### config.mk
export PLATFORM = ihp-sg13g2
export DESIGN_NAME = retinex_he_frame_ctrl
export DESIGN_NICKNAME = d
export VERILOG_FILES = /design/src/rtl/retinex_he_frame_ctrl.sv
export SDC_FILE = /design/constraint.sdc
export NUM_CORES = 1
export LEC_CHECK = 0
export BUFFER_PORTS_ARGS = -buffer_cell sg13g2_buf_4
export CAP_MARGIN = 20
export CORE_MARGIN = 18
export CORE_UTILIZATION = 48
export DETAILED_ROUTE_END_ITERATION = 7
export GPL_TIMING_DRIVEN = 0
export PLACE_DENSITY = 0.72
export SLEW_MARGIN = 20
export SYNTH_ARGS = -nofsm -noshare
export SYNTH_HDL_FRONTEND = slang
export SYNTH_SLANG_ARGS = --single-unit
### constraint.sdc
create_clock -name clk -period 1.35 [get_ports clk]
set_clock_uncertainty 0.1 [all_clocks]
set_input_delay 0.27 -clock clk [delete_from_list [all_inputs] [get_ports clk]]
set_output_delay 0.27 -clock clk [all_outputs]
set_load 0.005 [all_outputs]
### src/rtl/retinex_he_frame_ctrl.sv
// Frame sequencer for the Retinex/HE luminance path: pixel position tracking,
// one-frame histogram gating, CDF/LUT build, LUT swap, histogram clear, output markers.
module retinex_he_frame_ctrl #(
    parameter int H_ACTIVE = 640,
    parameter int V_ACTIVE = 480,
    parameter int Y_LAT    = 3,
    parameter int PIPE_LAT = 8
) (
    input  logic       clk,
    input  logic       rst_n,
    input  logic       pixel_valid_in,
    input  logic       frame_start,
    output logic [9:0] x_cnt,
    output logic [9:0] y_cnt,
    output logic       hist_acc_en,
    output logic       cdf_en,
    output logic       clr_en,
    output logic [7:0] bin_addr,
    output logic       lut_swap,
    output logic       valid_out,
    output logic       sof_out,
    output logic       eof_out,
    output logic       busy,
    output logic       overrun
);

    typedef enum logic [2:0] {
        ST_CLEAR = 3'd0,
        ST_IDLE  = 3'd1,
        ST_ACCUM = 3'd2,
        ST_DRAIN = 3'd3,
        ST_CDF   = 3'd4,
        ST_SWAP  = 3'd5
    } state_t;

    localparam int         DW         = (Y_LAT > 1) ? $clog2(Y_LAT) : 1;
    localparam logic [9:0] X_LAST     = 10'(H_ACTIVE - 1);
    localparam logic [9:0] Y_LAST     = 10'(V_ACTIVE - 1);
    localparam logic [DW-1:0] DRAIN_LAST = DW'(Y_LAT - 1);

    state_t              state_r, state_nxt_s;
    logic [9:0]          x_r, y_r, x_nxt_s, y_nxt_s;
    logic [7:0]          bin_r, bin_nxt_s;
    logic [DW-1:0]       drain_r, drain_nxt_s;
    logic                accept_s, first_s, last_s, overrun_set_s;
    logic                overrun_r;
    logic [Y_LAT-1:0]    acc_dly_r;
    logic [PIPE_LAT-1:0] vld_dly_r, sof_dly_r, eof_dly_r;

    // A frame_start in IDLE with a pixel makes that pixel (0,0) of the new frame.
    assign accept_s      = pixel_valid_in &&
                           ((state_r == ST_ACCUM) || ((state_r == ST_IDLE) && frame_start));
    assign first_s       = accept_s && (x_r == 10'd0) && (y_r == 10'd0);
    assign last_s        = accept_s && (x_r == X_LAST) && (y_r == Y_LAST);
    assign overrun_set_s = (pixel_valid_in && !accept_s) ||
                           (frame_start && (state_r != ST_IDLE));

    // Next-state and counter update logic.
    always_comb begin
        state_nxt_s = state_r;
        x_nxt_s     = x_r;
        y_nxt_s     = y_r;
        bin_nxt_s   = bin_r;
        drain_nxt_s = drain_r;
        if (accept_s) begin
            if (x_r == X_LAST) begin
                x_nxt_s = 10'd0;
                y_nxt_s = (y_r == Y_LAST) ? 10'd0 : (y_r + 10'd1);
            end else begin
                x_nxt_s = x_r + 10'd1;
            end
        end else begin
            x_nxt_s = x_r;
        end
        case (state_r)
            ST_CLEAR: begin
                if (bin_r == 8'd255) begin
                    state_nxt_s = ST_IDLE;
                    bin_nxt_s   = 8'd0;
                end else begin
                    bin_nxt_s = bin_r + 8'd1;
                end
            end
            ST_IDLE: begin
                if (frame_start) begin
                    state_nxt_s = last_s ? ST_DRAIN : ST_ACCUM;
                end else begin
                    state_nxt_s = ST_IDLE;
                end
            end
            ST_ACCUM: begin
                if (last_s) begin
                    state_nxt_s = ST_DRAIN;
                end else begin
                    state_nxt_s = ST_ACCUM;
                end
            end
            ST_DRAIN: begin
                // Hold off the CDF sweep until the last histogram increment lands.
                if (drain_r == DRAIN_LAST) begin
                    state_nxt_s = ST_CDF;
                    drain_nxt_s = '0;
                end else begin
                    drain_nxt_s = drain_r + DW'(1);
                end
            end
            ST_CDF: begin
                if (bin_r == 8'd255) begin
                    state_nxt_s = ST_SWAP;
                    bin_nxt_s   = 8'd0;
                end else begin
                    bin_nxt_s = bin_r + 8'd1;
                end
            end
            ST_SWAP: begin
                state_nxt_s = ST_CLEAR;
            end
            default: begin
                state_nxt_s = ST_CLEAR;
                bin_nxt_s   = 8'd0;
            end
        endcase
    end

    // State, counters and sticky error flag.
    always_ff @(posedge clk or negedge rst_n) begin
        if (!rst_n) begin
            state_r   <= ST_CLEAR;
            x_r       <= 10'd0;
            y_r       <= 10'd0;
            bin_r     <= 8'd0;
            drain_r   <= '0;
            overrun_r <= 1'b0;
        end else begin
            state_r   <= state_nxt_s;
            x_r       <= x_nxt_s;
            y_r       <= y_nxt_s;
            bin_r     <= bin_nxt_s;
            drain_r   <= drain_nxt_s;
            overrun_r <= overrun_r | overrun_set_s;
        end
    end

    // Latency-matching delay lines for histogram enable and output markers.
    always_ff @(posedge clk or negedge rst_n) begin
        if (!rst_n) begin
            acc_dly_r <= '0;
            vld_dly_r <= '0;
            sof_dly_r <= '0;
            eof_dly_r <= '0;
        end else begin
            acc_dly_r[0] <= accept_s;
            vld_dly_r[0] <= pixel_valid_in;
            sof_dly_r[0] <= first_s;
            eof_dly_r[0] <= last_s;
            for (int i = 1; i < Y_LAT; i++) begin
                acc_dly_r[i] <= acc_dly_r[i-1];
            end
            for (int i = 1; i < PIPE_LAT; i++) begin
                vld_dly_r[i] <= vld_dly_r[i-1];
                sof_dly_r[i] <= sof_dly_r[i-1];
                eof_dly_r[i] <= eof_dly_r[i-1];
            end
        end
    end

    assign x_cnt       = x_r;
    assign y_cnt       = y_r;
    assign bin_addr    = bin_r;
    assign clr_en      = (state_r == ST_CLEAR);
    assign cdf_en      = (state_r == ST_CDF);
    assign lut_swap    = (state_r == ST_SWAP);
    assign busy        = (state_r != ST_IDLE);
    assign overrun     = overrun_r;
    assign hist_acc_en = acc_dly_r[Y_LAT-1];
    assign valid_out   = vld_dly_r[PIPE_LAT-1];
    assign sof_out     = sof_dly_r[PIPE_LAT-1];
    assign eof_out     = eof_dly_r[PIPE_LAT-1];

endmodule

Word-level counts from Yosys, hierarchy flattened. Cells that the tools add are included.

Register bits after elaboration: 61. Logic and storage cells: 57. Input bits: 4. Output and inout port bits: 37.

$add $sub $neg: 4. Reductions and logical operators: 18. Muxes and demuxes: 11. Bitwise gates (word level): 1. Equality and inequality tests: 13.

Operators with widths (count): 10-bit by 1-bit adder with 10-bit output (second input constant) (2); 10-bit logical NOT (2); 10-bit two-way mux (2); 8-bit case mux with 2 select lines (1); 3-bit case mux with 5 select lines (1); 10-bit == test (second input constant) (1); 10-bit by 9-bit == test with 1-bit output (second input constant) (1); 3-bit two-way mux (3); 8-bit by 1-bit adder with 8-bit output (second input constant) (1); 8-bit == test (second input constant) (1); 1-bit logical AND (8); 8-bit two-way mux (1); 3-bit by 2-bit == test with 1-bit output (second input constant) (2); 3-bit == test (second input constant) (2); 2-bit two-way mux (2); 2-bit by 1-bit != test with 1-bit output (second input constant) (2); 4-bit OR reduction (1); 3-bit by 1-bit == test with 1-bit output (second input constant) (1); 3-bit logical NOT (1); 3-bit by 1-bit != test with 1-bit output (second input constant) (1); 3-bit AND reduction (1); 2-bit by 1-bit adder with 2-bit output (second input constant) (1); 2-bit == test (second input constant) (1); 1-bit logical OR (2); other kinds (6) (6).

Depth between registers and ports, before layout. Gate-level depths: netlist of the first run.

Depth in word-level cells: 9. Depth in mapped cells: 7.

Worst setup path after synthesis of the first run. Ideal clock, no wire load.

Kind: flip-flop to flip-flop. Start: reg state_r[1]. End: reg y_r[3] (netlist: y_cnt[3]). Arrival: 1021 ps. Cell stages (with the launch flop): 8. Setup slack: 105 ps. Path buffers: 2. Path through: dfrbpq_1 buf_8 nand3b_1 a21oi_2 buf_8 nand4_1 nor3_2 xor2_1.

Cells in the longest elaborated chain, start to end: 5. Elaborated cells on any way between the ends: 6. Classes of those cells: 2 x eq/ne; 4 x reduce/logical.

RTL lines: start: declaration (line 41) `state_t state_r, state_nxt_s;`; start signal: assignment (line 135) `state_r <= state_nxt_s;`; 3-bit by 1-bit == test with 1-bit output (line 52) `((state_r == ST_ACCUM) || ((state_r == ST_IDLE) && frame_start));`; 1-bit logical AND (line 52); 1-bit logical OR (*) (line 52); 1-bit logical AND (*) (line 51) `assign accept_s = pixel_valid_in &&`; net accept_s (line 45) `logic accept_s, first_s, last_s, overrun_set_s;`; 2-bit AND reduction (no source line) (*); end signal: assignment (line 137) `y_r <= y_nxt_s;`; end: declaration (line 42) `logic [9:0] x_r, y_r, x_nxt_s, y_nxt_s;`.

The timed path passes the listed nets; every way through them passes the cells marked *. A chain may end at the register's enable or synchronous reset.

Worst setup path in the final report of the first run.
Start: reg state_r[1]. End: out busy.

Cells in the longest elaborated chain, start to end: 1.

RTL lines: 3-bit by 1-bit != test with 1-bit output (line 173) `assign busy = (state_r != ST_IDLE);`; end: declaration (line 23) `output logic busy,`.

No other way between the ends.

==> run metrics, run 1 <==
status=finished, violations left; violated checks=max-fanout violations; Cell Pwr Density=733.5 mW/mm2; Overflow after GRT=0; final WL=7.085 mm; Root Buffer=buf_4; Final Cell Area=0.005862 mm2; max frequency=759.1 MHz; hold crit path type=flip-flop to flip-flop; drt drc=0; Clock power frac=32.0%; vias=1714; critical path arrival=950 ps; Avg Cell Area, Syn=21.70 um2; Num CTS Buffers=17; Cell Area, Placed=0.005225 mm2; Slew Viols, Final=0; CTS clk-pin slew, worst paths=30 ps; number of global-route vias before repair=1816; CTS H-tree depth=4; setup violators final=0; die area=0.01768 mm2; netlist area before placement=0.004514 mm2; worst-margin pin slew=273.6 ps; Worst R2R End=y_cnt[3]; path depth of the worst reg2reg path=9; GR Util All Layers=5.931%; Worst Setup Slack, final=32.72 ps; hold depth=0; DIE WIDTH=133.0 um; core area=0.009117 mm2; nets=297; largest net degree at the start of global routing=17; Tmin final=1317 ps; worst-skew pair later-pin latency=330 ps; Cells after Synth=208; Sw Share=15.47%; I/O Buffers=40; iteration-0 DRC count of the detailed router=108; Crit Path Class=flip-flop to output port; TAP cells=0; R2R Path Start=state_r[1]; post-synth cell types=27; first-pass GRT wire length=11.44 mm; Antenna Cells=0; routability cong.=0.4908; via/cell ratio=5.830; Hold Violations, Final=0; P_leak=248.6 nW; Synth Flop Type=dfrbpq_1; TritonCTS Sinks=61; Max-cap violations=0; register-to-register setup slack=40 ps; synth warn=1; Placement Setup Slack=-388.6 ps; pins over their fanout limit=1; sequential area share after synthesis=66.20%; crit-path most repeated cell=buf_8; antenna-violating nets left=0; Switch Pwr=0.6651 mW; cell internal pwr=3.635 mW; Post-Syn Nets=212; IO Pins=41; antenna violations before repair=0; register bit total from synthesis=61; WP data required=980 ps; combinational group share of total power=6.7%; Seq pwr share=61.3%; period utilization=97.58%; Worst Setup End Kind=output port; drt wl/cell=24.10 um; Starting Density=49.51%; TritonRoute pass-1 iters=4; Max Root-Sink Buffers=2; Detail Placement HPWL=5.097 mm; worst hold start=vld_dly_r[1]; Buf/Inv on CP=4; Setup crit start=state_r[1]; RSZ-0062 raised after global routing=yes; Slew HR=89.09%; row count=25; Die H=133.0 um; CTS tree=done; delay-heaviest family, CP=buffers and inverters; Peak VDD IR=0.007466 V; slowest CP cell=dfrbpq_2; Startpoint Class=flip-flop; share of post-route cells with drive strength above 1=27.21%; worst-path cell chain=buf_8 > buf_8 > buf_16 > or3_1 > buf_4; Synth-to-Final Area Change=29.86%; Largest stage delay, worst path=190 ps; Crit Path Max Fanout=8; hold path endpoint=vld_dly_r[2]
==> layer usage <==
| layer | GRT usage (%) | wire (um) | up-vias |
|---|---|---|---|
| Metal4 | 0 | 60 | 0 |
| Metal1 | - | - | 940 |
| Metal3 | 8.851 | 2998 | 24 |
| Metal2 | 15.75 | 4027 | 750 |
| Metal5 | 0 | 0 | - |
==> registers in the layout, indices dropped and copies added, names as in the netlist <==
register   flops
x_cnt         10
y_cnt         10
bin_addr       8
eof_dly_r      8
sof_dly_r      8
vld_dly_r      8
acc_dly_r      3
state_r        3
drain_r        2
overrun        1
==> repair_timing <==
item / in CTS / in global routing
hold endpoints to repair: 1 / 0
setup endpoints to repair: 23 / 18
pin swaps: 6 / 7
resized for setup: 22 / 7
setup buffers: 6 / 4
hold buffers: 1 / 0
==> power by group through the flow <==
stage / logic [mW] / registers [mW] / clock network (mW)
after global routing: 0.320 / 2.65 / 1.49
final: 0.288 / 2.64 / 1.37
after global placement: 0.265 / 2.66 / 0
after floorplan: 0.107 / 2.65 / 0
after CTS: 0.296 / 2.64 / 1.40
after detailed placement: 0.281 / 2.66 / 0
==> Yosys cell counts (all sizes together) (2+ instances only) <==
cell type | instances | share of area, %
xnor2 | 14 | 4.5
o21ai | 20 | 4.0
nand3 | 8 | 1.6
nor4 | 6 | 1.4
nor2 | 11 | 1.8
nand4 | 9 | 2.2
nand2b | 6 | 1.2
nand2 | 18 | 2.9
xor2 | 7 | 2.3
nor3 | 7 | 1.6
buf | 7 | 2.2
inv | 6 | 0.72
nor2b | 5 | 1.0
mux2 | 4 | 1.6
a21oi | 4 | 0.92
and2 | 5 | 1.0
dfrbpq | 61 | 66
a21o | 2 | 0.56
and4 | 3 | 0.96
==> logic make-up after synthesis <==
group / after synthesis / synth area share (%)
and+or+nand+nor: 82 / 16.68
DFF: 61 / 66.20
AOI/OAI and AO/OA: 27 / 5.828
xor gates and xnor gates: 21 / 6.752
buffers and inverters: 13 / 2.934
muxes: 4 / 1.608
==> placed cells by master (no fill, tap or decap), types with 2 or more instances in the layout <==
| cell type | n |
|---|---|
| dfrbpq_1 | 57 |
| buf_4 | 43 |
| buf_1 | 24 |
| buf_8 | 20 |
| o21ai_1 | 20 |
| nand2_1 | 18 |
| xnor2_1 | 14 |
| inv_1 | 9 |
| nand4_1 | 9 |
| nand3_1 | 8 |
| nor2_1 | 8 |
| xor2_1 | 7 |
| nand2b_1 | 6 |
| nor2b_1 | 5 |
| nor4_1 | 5 |
| nor3_2 | 4 |
| mux2_1 | 4 |
| dfrbpq_2 | 4 |
| nor2_2 | 3 |
| and2_1 | 3 |
| and4_1 | 3 |
| nor3_1 | 3 |
| a21oi_1 | 3 |
| and2_2 | 2 |
| a21o_1 | 2 |
| buf_16 | 2 |
==> per-stage QoR <==
| stage | util, % | TNS [ps] | power [mW] | hold slack [ps] | std cells |
|---|---|---|---|---|---|
| after global placement | 55.88 | -595.6 | 2.923 | 84.43 | 248 |
| after floorplan | - | 0 | 2.752 | 83.58 | 208 |
| final | 64.30 | 0 | 4.300 | 91.19 | 294 |
| after global routing | 64.30 | -229.1 | 4.456 | 86.82 | 294 |
| after detailed placement | 57.31 | -3591 | 2.940 | 84.22 | 266 |
| after CTS | 63.60 | 0 | 4.333 | 92.25 | 291 |
==> final cells by class <==
| cell class | instances | area [um2] |
|---|---|---|
| Multi-Input combinational cell | 134 | 1441 |
| Sequential cell | 61 | 2996 |
| Clock buffer | 17 | 391.9 |
| Buffer | 4 | 61.69 |
| Timing Repair Buffer | 69 | 923.5 |
| Inverter | 6 | 32.66 |
| Fill cell | 441 | 3255 |
| Clock inverter | 3 | 16.33 |
==> worst max-delay path by stage <==
stage          cells past startpoint        to
6_report                           5      busy
5_1_grt                            9  y_cnt[6]
4_1_cts                            6  y_cnt[1]
3_5_place_dp                       9  y_cnt[8]
3_3_place_gp                       7  y_cnt[3]
2_1_floorplan                      7  y_cnt[3]
Note: power is estimated with default switching activity, not from simulation.
==> run 2: changes to the inputs <==
--- a/config.mk
+++ b/config.mk
@@ -10,7 +10,8 @@
 export CORE_MARGIN = 18
 export CORE_UTILIZATION = 48
+export CTS_CLUSTER_DIAMETER = 30
 export DETAILED_ROUTE_END_ITERATION = 7
 export GPL_TIMING_DRIVEN = 0
-export PLACE_DENSITY = 0.72
+export PLACE_DENSITY = 0.7
 export SLEW_MARGIN = 20
 export SYNTH_ARGS = -nofsm -noshare
==> constraint.sdc (replaced) <==
create_clock -name clk -period 1.4 [get_ports clk]
set_clock_uncertainty 0.1 [all_clocks]
set_input_delay 0.14 -clock clk [delete_from_list [all_inputs] [get_ports clk]]
set_output_delay 0.14 -clock clk [all_outputs]
set_load 0.005 [all_outputs]
==> run metrics, run 2 (synthesized netlist as in run 1, its figures left out) <==
status=finished, violations left; violated checks=max-fanout violations; Starting Density=49.51%; Cell Area, Placed=0.005225 mm2; Crit Path Class=flip-flop to flip-flop; Largest stage delay, worst path=210 ps; crit-path most repeated cell=buf_16; hold crit path type=flip-flop to flip-flop; Max Root-Sink Buffers=2; row count=25; Startpoint Class=flip-flop; TritonRoute pass-1 iters=4; RSZ-0062 raised after global routing=yes; critical path arrival=1440 ps; first-pass GRT wire length=11.64 mm; R2R Path Start=state_r[0]; worst-skew pair later-pin latency=320 ps; worst hold start=eof_dly_r[0]; via/cell ratio=5.803; TAP cells=0; Cell Pwr Density=707.2 mW/mm2; WP data required=1510 ps; slowest CP cell=dfrbpq_2; number of global-route vias before repair=1838; commonest non-fill, non-tap cell in the layout=dfrbpq_1; period utilization=95.19%; setup violators final=0; worst-margin pin slew=261.9 ps; Slew Viols, Final=0; setup_tns=0 ps; vias=1735; Final Cell Area=0.005853 mm2; antenna-violating nets left=0; Hold Violations, Final=0; Num CTS Buffers=17; final WL=7.063 mm; I/O Buffers=40; DIE WIDTH=133.0 um; P_leak=248.3 nW; Root Buffer=buf_4; Synth-to-Final Area Change=29.66%; drt wl/cell=23.62 um; Tmin final=1333 ps; delay-heaviest family, CP=buffers and inverters; die area=0.01768 mm2; Worst Setup End Kind=flip-flop; pins over their fanout limit=1; Final Power=4.139 mW; largest net degree at the start of global routing=17; share of post-route cells with drive strength above 1=24.75%; Setup crit start=state_r[0]; nets=302; worst-path cell chain=buf_16 > nand3b_1 > a21oi_2 > buf_8 > buf_16 > nand4_1 > buf_4 > buf_1 > mux2_1; Peak VDD IR=0.007179 V; max frequency=750.4 MHz; routability cong.=0.4850; most frequent cells in the layout=dfrbpq_1, buf_4, buf_1; Overflow after GRT=0; antenna violations before repair=0; CTS tree=done; drt drc=0; Antenna Cells=0; Die H=133.0 um; CTS H-tree depth=4; CTS clk-pin slew, worst paths=30 ps; TritonCTS Sinks=61; hold_ws=89.04 ps; Max-cap violations=0; core area=0.009117 mm2; IO Pins=41; iteration-0 DRC count of the detailed router=124; Slew HR=89.56%; dpl cells=266; Buf/Inv on CP=5; GR Util All Layers=6.006%; Crit Path Max Fanout=8; Detail Placement HPWL=5.116 mm; Finished Layout Cells=299
-- run 2: cell type report --
| cell class | count | area, um2 |
|---|---|---|
| Fill cell | 446 | 3264 |
| Sequential cell | 61 | 2992 |
| Multi-Input combinational cell | 134 | 1417 |
| Timing Repair Buffer | 74 | 958.0 |
| Clock buffer | 17 | 391.9 |
| Buffer | 4 | 45.36 |
| Inverter | 6 | 32.66 |
| Clock inverter | 3 | 16.33 |
-- run 2: timing repair --
item,in CTS,in global routing
endpoints found under the setup margin,22,14
setup buffers,7,7
hold endpoints to repair,2,0
resized for setup,12,8
pin swaps,7,8
hold buffers,2,0
-- run 2: power breakdown --
part	switching (mW)	total, mW	internal, mW
clock	0.459	1.32	0.863
sequential	0.0678	2.54	2.47
combinational	0.109	0.275	0.166
-- run 2: layer usage --
layer | routed length [um] | global-route usage [%]
Metal5 | 0 | 0
Metal2 | 3886 | 15.70
Metal4 | 104 | 0
Metal3 | 3071 | 9.153
-- run 2: path summary, 6_finish.rpt --
check | endpoint | slack, ps | depth (start not counted)
setup / recovery | y_cnt[5] | 70 | 9
max in group asynchronous | vld_dly_r[0] | 610 | 4
setup reg to reg | y_cnt[5] | 70 | 9
min in group asynchronous | sof_dly_r[5] | 240 | 3
hold reg to reg | eof_dly_r[1] | 90 | 0
hold / removal | eof_dly_r[1] | 90 | 0
-- run 2: stage by stage --
step           util [%]  worst slack (ps)
6_report          64.20             67.31
4_1_cts           63.44             13.81
2_1_floorplan         -             155.4
5_1_grt           64.20            -28.38
3_3_place_gp      55.88             28.51
3_5_place_dp      57.31            -415.5
-- run 2: worst register-to-register path: cells and delay by family, from the launching register on --
kind | cells | stage delay, ps
and+or+nand+nor | 2 | 230
DFF | 1 | 210
AOI/OAI and AO/OA | 1 | 120
buffers and inverters | 5 | 430
muxes | 1 | 120
==> run 3: changes to the inputs <==
Settings changed: CTS_BUF_LIST set to sg13g2_buf_16.
==> run metrics, run 3 (synthesized netlist as in run 1, its figures left out) <==
IO Pins=41; core area=0.009117 mm2; number of global-route vias before repair=1823; Slew HR=89.36%; setup_tns=0 ps; crit-path most repeated cell=buf_4; Starting Density=49.51%; drt drc=0; Slew Viols, Final=0; DIE WIDTH=133.0 um; Root Buffer=buf_16; Overflow after GRT=0; Final Power=5.182 mW; setup violators final=0; CTS clk-pin slew, worst paths=20 ps; GR Util All Layers=6.289%; commonest non-fill, non-tap cell in the layout=dfrbpq_1; Buf/Inv on CP=5; Hold Violations, Final=0; Worst Setup End Kind=flip-flop; antenna violations before repair=0; Finished Layout Cells=298; Num CTS Buffers=17; Cell Pwr Density=834.4 mW/mm2; row count=25; iteration-0 DRC count of the detailed router=161; P_leak=238.9 nW; Final Cell Area=0.006211 mm2; final core occ=68.12%; delay-heaviest family, CP=buffers and inverters; Largest stage delay, worst path=350 ps; Antenna Cells=0; Crit Path Class=input pin to flip-flop; hold crit path type=flip-flop to flip-flop; nets=301; CTS tree=done; TritonRoute pass-1 iters=4; dpl cells=266; TAP cells=0; WP data required=1380 ps; routability cong.=0.4850; pins over their fanout limit=1; die area=0.01768 mm2; I/O Buffers=40; CTS H-tree depth=4; RSZ-0062 raised after global routing=yes; critical path arrival=1330 ps; Tmin final=1347 ps; worst-path cell chain=dlygate4sd3_1 > buf_4 > nand2b_1 > a21oi_2 > buf_8 > buf_16 > nand4_1 > buf_4 > nor3_2 > xor2_1; Max Root-Sink Buffers=2; hold_ws=90.19 ps; final WL=7.334 mm; antenna-violating nets left=0; worst-margin pin slew=266.9 ps; Synth-to-Final Area Change=37.58%; Cell Area, Placed=0.005225 mm2; Max-cap violations=0; first-pass GRT wire length=11.87 mm; Placement Setup Slack=-415.5 ps; period utilization=96.19%; worst-skew pair later-pin latency=210 ps; Detail Placement HPWL=5.116 mm; drt wl/cell=24.61 um; slowest CP cell=dlygate4sd3_1; max frequency=742.6 MHz; share of post-route cells with drive strength above 1=23.83%; TritonCTS Sinks=61; vias=1750; violated checks=max-fanout violations; Crit Path Max Fanout=4; via/cell ratio=5.872; Peak VDD IR=0.003838 V; Worst Setup Slack, final=53.34 ps; largest net degree at the start of global routing=17; most frequent cells in the layout=dfrbpq_1, buf_4, buf_1; Startpoint Class=input pin; status=finished, violations left; Die H=133.0 um
==> run 3: cell count changes in the layout (fill, tap and decap cells not counted) <==
cell,previous run,this run
dfrbpq_2,2,1
buf_2,3,2
dfrbpq_1,59,60
and2_1,4,5
buf_4,43,42
and2_2,1,0
buf_1,27,28
buf_8,18,2
buf_16,2,19
dlygate4sd3_1,2,1
==> run 3: what timing repair did <==
| item | in CTS | in global routing |
|---|---|---|
| setup buffers | 7 | 8 |
| hold buffers | 1 | 0 |
| resized for setup | 11 | 6 |
| hold endpoints to repair | 1 | 0 |
| pin swaps | 6 | 8 |
| setup endpoints to repair | 19 | 14 |
==> run 3: worst reg2reg max path: stages (launching register included) <==
cell and delay, ps:
dfrbpq_2 210, buf_16 80, nand3b_1 120, a21oi_2 120, buf_8 100, buf_16 60
nand4_1 100, buf_4 120, nor3_2 80, xor2_1 110
==> run 3: worst paths after layout <==
check,depth (start not counted),endpoint,slack (ps),start
max,10,y_cnt[3],50,pixel_valid_in
min,0,acc_dly_r[2],90,acc_dly_r[1]
max reg2reg,9,y_cnt[3],60,state_r[0]
min reg2reg,0,acc_dly_r[2],90,acc_dly_r[1]
max in group asynchronous,4,vld_dly_r[2],480,rst_n
min in group asynchronous,3,eof_dly_r[7],350,rst_n
==> run 3: area by class of cell <==
type | instances | area (um2)
plain buffers | 4 | 45.36
clock buffers | 17 | 771.1
clock inverters | 3 | 16.33
fillers | 410 | 2907
inverters | 6 | 32.66
multi-input cells | 134 | 1415
flip-flops and latches | 61 | 2990
repair buffers | 73 | 939.9
==> run 3: routing by layer <==
metal | GRT usage, % | share of wire, % | vias to the layer above | wire, um
Metal1 | - | - | 950 | -
Metal2 | 17.39 | 55 | 781 | 4068
Metal3 | 8.831 | 43 | 19 | 3159
Metal4 | 0.05376 | 1.4 | 0 | 106
Metal5 | 0 | 0 | - | 0
==> run 3: report_power, final <==
group	internal, mW	switching [mW]
logic	0.164	0.112
clock network	1.75	0.605
registers	2.48	0.0712
total	4.39	0.787
